### src/rtl/bn_pkg.sv
// Shared defaults and FSM encoding for the batch-norm parameter feeder.
package bn_pkg;

    localparam int BN_DATA_WIDTH = 32;
    localparam int BN_MAX_CH     = 64;
    localparam int BN_CH_W       = 6;
    localparam int BN_PIX_W      = 16;

    typedef enum logic [1:0] {
        ST_IDLE = 2'd0,
        ST_RUN  = 2'd1,
        ST_DONE = 2'd2
    } bn_state_t;

endpackage

### src/rtl/bn_param_rf.sv
// Per-channel {scale, bias} storage: one synchronous write port, one
// asynchronous read port. No reset, so parameters survive a frame abort.
module bn_param_rf #(
    parameter int DATA_WIDTH = 32,
    parameter int MAX_CH     = 64,
    parameter int CH_W       = 6
) (
    input  logic                  clk,
    input  logic                  i_we,
    input  logic [CH_W-1:0]       i_waddr,
    input  logic [DATA_WIDTH-1:0] i_wscale,
    input  logic [DATA_WIDTH-1:0] i_wbias,
    input  logic [CH_W-1:0]       i_raddr,
    output logic [DATA_WIDTH-1:0] o_rscale,
    output logic [DATA_WIDTH-1:0] o_rbias
);

    logic [2*DATA_WIDTH-1:0] r_mem [MAX_CH];

    // Write port: scale in the upper half, bias in the lower half.
    always_ff @(posedge clk) begin
        if (i_we) begin
            r_mem[i_waddr] <= {i_wscale, i_wbias};
        end
    end

    // Combinational read so the pair lines up with the sample accepted this cycle.
    always_comb begin
        o_rscale = r_mem[i_raddr][2*DATA_WIDTH-1:DATA_WIDTH];
        o_rbias  = r_mem[i_raddr][DATA_WIDTH-1:0];
    end

endmodule

### src/rtl/bn_param_feeder.sv
// Feeds a channel-major sample stream to the batch-norm stage, attaching the
// per-channel A/B words. Valid-only output, one register stage of latency.
module bn_param_feeder
    import bn_pkg::*;
#(
    parameter int DATA_WIDTH = BN_DATA_WIDTH,
    parameter int MAX_CH     = BN_MAX_CH,
    parameter int CH_W       = BN_CH_W,
    parameter int PIX_W      = BN_PIX_W
) (
    input  logic                  clk,
    input  logic                  rst,
    input  logic                  cfg_we,
    input  logic [CH_W-1:0]       cfg_addr,
    input  logic [DATA_WIDTH-1:0] cfg_scale,
    input  logic [DATA_WIDTH-1:0] cfg_bias,
    input  logic [CH_W:0]         cfg_num_ch,
    input  logic [PIX_W-1:0]      cfg_pix_per_ch,
    input  logic                  start,
    input  logic                  in_valid,
    input  logic [DATA_WIDTH-1:0] in_data,
    output logic                  in_ready,
    output logic [DATA_WIDTH-1:0] Data_A,
    output logic [DATA_WIDTH-1:0] Data_B,
    output logic [DATA_WIDTH-1:0] Data_In,
    output logic                  Valid_In,
    output logic                  busy,
    output logic                  done
);

    bn_state_t             r_state;
    logic [CH_W:0]         r_num_ch;
    logic [PIX_W-1:0]      r_pix_per_ch;
    logic [PIX_W-1:0]      r_pix_cnt;
    logic [CH_W-1:0]       r_ch_cnt;
    logic                  r_in_ready;
    logic                  r_busy;
    logic                  r_done;
    logic                  r_valid;
    logic [DATA_WIDTH-1:0] r_data_a;
    logic [DATA_WIDTH-1:0] r_data_b;
    logic [DATA_WIDTH-1:0] r_data_in;

    logic                  w_rf_we;
    logic                  w_accept;
    logic                  w_pix_wrap;
    logic                  w_ch_last;
    logic [DATA_WIDTH-1:0] w_rd_a;
    logic [DATA_WIDTH-1:0] w_rd_b;

    // Parameters only change while no frame is in flight.
    assign w_rf_we    = cfg_we && (r_state == ST_IDLE) && !r_busy;
    assign w_accept   = in_valid && r_in_ready;
    assign w_pix_wrap = (r_pix_cnt == (r_pix_per_ch - PIX_W'(1)));
    assign w_ch_last  = ({1'b0, r_ch_cnt} == (r_num_ch - (CH_W+1)'(1)));

    bn_param_rf #(
        .DATA_WIDTH (DATA_WIDTH),
        .MAX_CH     (MAX_CH),
        .CH_W       (CH_W)
    ) u_rf (
        .clk      (clk),
        .i_we     (w_rf_we),
        .i_waddr  (cfg_addr),
        .i_wscale (cfg_scale),
        .i_wbias  (cfg_bias),
        .i_raddr  (r_ch_cnt),
        .o_rscale (w_rd_a),
        .o_rbias  (w_rd_b)
    );

    // Frame FSM, pixel/channel counters and the output register stage.
    always_ff @(posedge clk or posedge rst) begin
        if (rst) begin
            r_state      <= ST_IDLE;
            r_num_ch     <= '0;
            r_pix_per_ch <= '0;
            r_pix_cnt    <= '0;
            r_ch_cnt     <= '0;
            r_in_ready   <= 1'b0;
            r_busy       <= 1'b0;
            r_done       <= 1'b0;
            r_valid      <= 1'b0;
            r_data_a     <= '0;
            r_data_b     <= '0;
            r_data_in    <= '0;
        end else begin
            r_valid <= 1'b0;
            r_done  <= 1'b0;
            case (r_state)
                ST_IDLE: begin
                    if (start) begin
                        r_num_ch     <= cfg_num_ch;
                        r_pix_per_ch <= cfg_pix_per_ch;
                        r_pix_cnt    <= '0;
                        r_ch_cnt     <= '0;
                        r_busy       <= 1'b1;
                        if ((cfg_num_ch != '0) && (cfg_pix_per_ch != '0)) begin
                            r_state    <= ST_RUN;
                            r_in_ready <= 1'b1;
                        end else begin
                            // Empty frame: report completion without any samples.
                            r_state <= ST_DONE;
                            r_done  <= 1'b1;
                        end
                    end
                end
                ST_RUN: begin
                    if (w_accept) begin
                        r_valid   <= 1'b1;
                        r_data_in <= in_data;
                        r_data_a  <= w_rd_a;
                        r_data_b  <= w_rd_b;
                        if (w_pix_wrap) begin
                            r_pix_cnt <= '0;
                            r_ch_cnt  <= r_ch_cnt + CH_W'(1);
                        end else begin
                            r_pix_cnt <= r_pix_cnt + PIX_W'(1);
                        end
                        if (w_pix_wrap && w_ch_last) begin
                            r_state    <= ST_DONE;
                            r_done     <= 1'b1;
                            r_in_ready <= 1'b0;
                        end
                    end
                end
                ST_DONE: begin
                    r_state <= ST_IDLE;
                    r_busy  <= 1'b0;
                end
                default: begin
                    r_state    <= ST_IDLE;
                    r_busy     <= 1'b0;
                    r_in_ready <= 1'b0;
                end
            endcase
        end
    end

    assign in_ready = r_in_ready;
    assign busy     = r_busy;
    assign done     = r_done;
    assign Valid_In = r_valid;
    assign Data_A   = r_data_a;
    assign Data_B   = r_data_b;
    assign Data_In  = r_data_in;

endmodule

### config.mk
export PLATFORM = ihp-sg13g2
export DESIGN_NAME = bn_param_feeder
export DESIGN_NICKNAME = d
export VERILOG_FILES = /design/src/rtl/bn_pkg.sv /design/src/rtl/bn_param_rf.sv /design/src/rtl/bn_param_feeder.sv
export SDC_FILE = /design/constraint.sdc
export NUM_CORES = 2
export LEC_CHECK = 0
export BUFFER_PORTS_ARGS = -buffer_cell sg13g2_buf_2
export CAP_MARGIN = 0
export CORE_UTILIZATION = 35
export DETAILED_ROUTE_END_ITERATION = 12
export SKIP_LAST_GASP = 1
export SLEW_MARGIN = 20
export SYNTH_ARGS = -nofsm -noshare
export SYNTH_HDL_FRONTEND = slang
export SYNTH_SLANG_ARGS = --single-unit
### constraint.sdc
create_clock -name clk -period 6.3 [get_ports clk]
set_input_delay 0.315 -clock clk [delete_from_list [all_inputs] [get_ports clk]]
set_output_delay 0.315 -clock clk [all_outputs]
set_load 0.01 [all_outputs]
==> summary.md <==
| Metric | Value |
|---|---|
| Main combinational cell family by area after synthesis | `multiplexers` |
| Initial Util | `35.1%` |
| Top FF cell, synth | `dfrbpq_1` |
| Worst-path maximum fanout | `10` |
| Xor/xnor share of the synthesized area | `0.136%` |
| # port buffers | `229` |
| Die width | `1040 um` |
| Status | `finished, violations left` |
| Synth top area cells | `dfrbpq_1 59%, mux2_1 22%, mux4_1 12%, buf_1 1.6%, buf_2 1.5%` |
| Most common cell after layout, fill and taps aside | `mux2_1` |
| First DRT Iteration DRCs | `between 6000 and 7000` |
| Most frequent cells in the layout | `4365 x mux2_1, 4243 x dfrbpq_1, 4096 x tiehi, 1749 x buf_1, 1154 x mux4_1` |
| Placed inst area | `386000 um2` |
| Hold crit path type | `register to register` |
| Via count | `114240` |
| CP max-delay cell | `nand2_1` |
| First-pass GRT wire length | `1180000 um` |
| PwrDens | `160 nW/um2` |
| Rel. slew slack | `42.4%` |
| Synthesized cell area | `352000 um2` |
| Post-synthesis mux area share | `35.0%` |
| FP Rows | `265` |
| Max-fanout violation count | `11` |
| Setup Viol. Count Final | `0` |
| Skew final | `between 0.02 and 0.03 ns` |
| Max Clock Freq | `~270 MHz` |
| Die Y | `1040 um` |
| Via/cell ratio | `approximately 6.4` |
| Failing checks | `fanout limit` |
| Die ar. | `roughly 1100000 um2` |
| Pins over their slew limit | `0` |
| Post-route minimum period | `between 3 and 4 ns` |
| Largest net degree at the start of global routing | `17` |
| # DRC | `0` |
| DRT Pass-1 Iters | `5` |
| CP endpoint kind | `register` |
| Design area | `422000 um2` |
| Fill count | `56034` |
| RSZ-0062 raised after global routing | `false` |
| Metal4 WL | `20800 um` |
| Clk buf depth | `5` |
| Ratio of cells with drive above 1 in the final layout | `about 6.1%` |
| Initial antenna violation count | `41` |
| Num tapcells | `0` |
| Crit path kind | `register to register` |
| Area leader, netlist | `dfrbpq_1` |
| Worst EP arrival | `4.18 ns` |
| Layout Nets | `17919` |
| CP Launch Type | `register` |
| TritonCTS clock tree | `built` |
| Top Metal Used | `Metal5` |
| Synth top area share | `59.0%` |
| Sink Count | `between 4000 and 5000` |
| CTS Buf Count | `about 730` |
| Flop-to-flop setup slack | `2.57 ns` |
| FF+latch count, synth | `4243` |
| Post-DRT Antenna Nets | `0` |
| Setup bufs post-CTS | `0` |
| Post-synthesis simple-gate area fraction | `1.28%` |
| Worst-margin pin slew | `1.45 ns` |
| Synth warn | `1` |
| Top Ports | `230` |
| Metal3 wire len | `407000 um` |
| Vias in the first global route | `around 120k` |
| Accumulated negative setup slack | `0 ns` |
| Crit-path cells | `buf_1 > nor2_1 > nand3b_1 > nor2_1 > and2_1 > nand2_1 > buf_1 > buf_1 > buf_1 > mux2_1` |
| Core box area | `approximately 1000000 um2` |
| Most used cell, CP | `buf_1` |
| DRT Metal2 WL | `430000 um` |
| Slowest Stage Delay on Critical Path | `0.83 ns` |
| Required @ worst endpoint | `between 6 and 7 ns` |
| Routed WL | `860000 um` |
| GRT Overall Usage | `9.97%` |
| Max-Cap Viols | `0` |
| Syn_area_per_cell | `28.9 um2` |
| VDD IR max | `4.98 mV` |
| Leak pwr | `39400 nW` |
| Clock latency on the worst-skew pair | `0.58 ns` |
| Tcrit/Tclk final | `59.2%` |
| Gr ovfl total | `0` |
| H-tree depth | `7` |
| GPL Wtd Cong | `0.471` |
| Drt wl/cell | `48.2 um` |
| Area growth from synthesis to layout | `19.7%` |
| Yosys cell types | `between 40 and 50` |
| Fin. Hold Viols | `0` |
| Sequential-to-total area share from yosys stat | `59.0%` |
| Syn Inst Count | `12194` |
| CTS root buffer | `buf_16` |
| Post-DP HPWL | `around 640000 um` |
| Compound-cell area share of the yosys netlist | `under 10%` |
| Clk pin slew, worst setup/hold paths | `0.02 ns` |
-- critical path, delay by kind of cell (launching register included) --
kind | cells | cell delay, ns
buf+inv | 4 | 1.38
flops | 1 | 0.19
mux | 1 | 0.20
simple gates | 5 | 1.82
-- worst paths after layout --
path,from,endpoint,cells past startpoint
setup / recovery,r_state[0]$_DFFE_PP0P_,u_rf.r_mem[44][22]$_DFFE_PP_,10
hold / removal,Data_A[3]$_DFFE_PP0P_,Data_A[3]$_DFFE_PP0P_,2
setup reg to reg,r_state[0]$_DFFE_PP0P_,u_rf.r_mem[44][22]$_DFFE_PP_,10
hold reg to reg,Data_A[3]$_DFFE_PP0P_,Data_A[3]$_DFFE_PP0P_,2
max in group asynchronous,rst,Data_A[26]$_DFFE_PP0P_,5
min in group asynchronous,rst,Data_In[23]$_DFFE_PP0P_,3
-- routing by layer --
metal | up-vias | track usage, %
Metal1 | 56824 | -
Metal2 | 55289 | 22.6
Metal3 | 2019 | 17.3
Metal4 | 108 | 0.317
Metal5 | - | 0.0570
-- power by group --
group / switching [mW] / total, mW / internal (mW)
Sequential: 0.250 / 37.5 / 37.2
Clock: 8.64 / 25.9 / 17.3
Combinational: 1.90 / 4.07 / 2.16
-- final cells by class --
cell class	instances	area, um2	area share, %
Sequential cell	4243	208000	49.3
Multi-Input combinational cell	6475	132000	31.3
Clock buffer	748	33900	8.04
Tie cell	4096	29700	7.05
Timing Repair Buffer	2187	17600	4.17
Inverter	58	318	0.0753
Antenna cell	26	142	0.0336
Clock inverter	1	7.26	0.00172
-- cell usage after synthesis, types with 3 or more instances --
| library cell | count |
|---|---|
| nand3_1 | 27 |
| nor4_1 | 13 |
| or4_1 | 4 |
| o21ai_1 | 154 |
| a21o_1 | 8 |
| xnor2_1 | 20 |
| buf_1 | 769 |
| mux4_1 | 1154 |
| mux2_1 | 4365 |
| buf_4 | 42 |
| nor2b_1 | 22 |
| and3_1 | 5 |
| nand2b_1 | 58 |
| buf_2 | 591 |
| nor3_2 | 3 |
| nand3b_1 | 4 |
| and4_1 | 4 |
| buf_8 | 11 |
| a22oi_1 | 84 |
| a221oi_1 | 46 |
| and2_1 | 41 |
| or2_1 | 9 |
| nand2_1 | 150 |
| mux2_2 | 3 |
| nor3_1 | 14 |
| nand4_1 | 17 |
| dfrbpq_1 | 4243 |
| a21oi_1 | 94 |
| buf_16 | 4 |
| xor2_1 | 13 |
| inv_1 | 57 |
| nor2_1 | 152 |
-- per-stage QoR --
stage / setup WS [ns] / power [mW] / std cells / util [%] / hold WS (ns)
after detailed placement: 2.47 / 41.7 / 16937 / 38.4 / 0.288
after floorplan: 3.27 / 40.8 / 16289 / - / 0.280
after global placement: 2.53 / 41.7 / 16937 / 38.4 / 0.281
after global routing: 2.18 / 68.7 / 17816 / 42.0 / 0.0344
final: 2.57 / 67.5 / 17834 / 42.0 / 0.295
after CTS: 2.43 / 67.4 / 17808 / 42.0 / 0.0486
-- repair_timing --
| action | CTS | global route |
|---|---|---|
| gates resized for setup | 0 | 0 |
| endpoints found under the hold margin | 903 | 0 |
| hold buffers | 122 | 0 |
-- logic make-up (layout without fill, tap and decap cells) --
group / count (synthesis) / in the layout
flip-flops: 4243 / 4243
AND/OR/NAND/NOR: 534 / 534
AO/OA/AOI/OAI: 386 / 386
buffers and inverters: 1475 / 2994
multiplexers: 5522 / 5522
XOR/XNOR: 33 / 33
other: 1 / 4122
-- sequential cells by signal (all words and copies together) (netlist names) --
register / cells
u_rf.r_mem: 4096
Data_A: 32
Data_B: 32
Data_In: 32
r_pix_cnt: 16
r_pix_per_ch: 16
r_num_ch: 7
r_ch_cnt: 6
r_state: 2
Valid_In: 1
busy: 1
done: 1
in_ready: 1
Note: power is estimated with default switching activity, not from simulation.
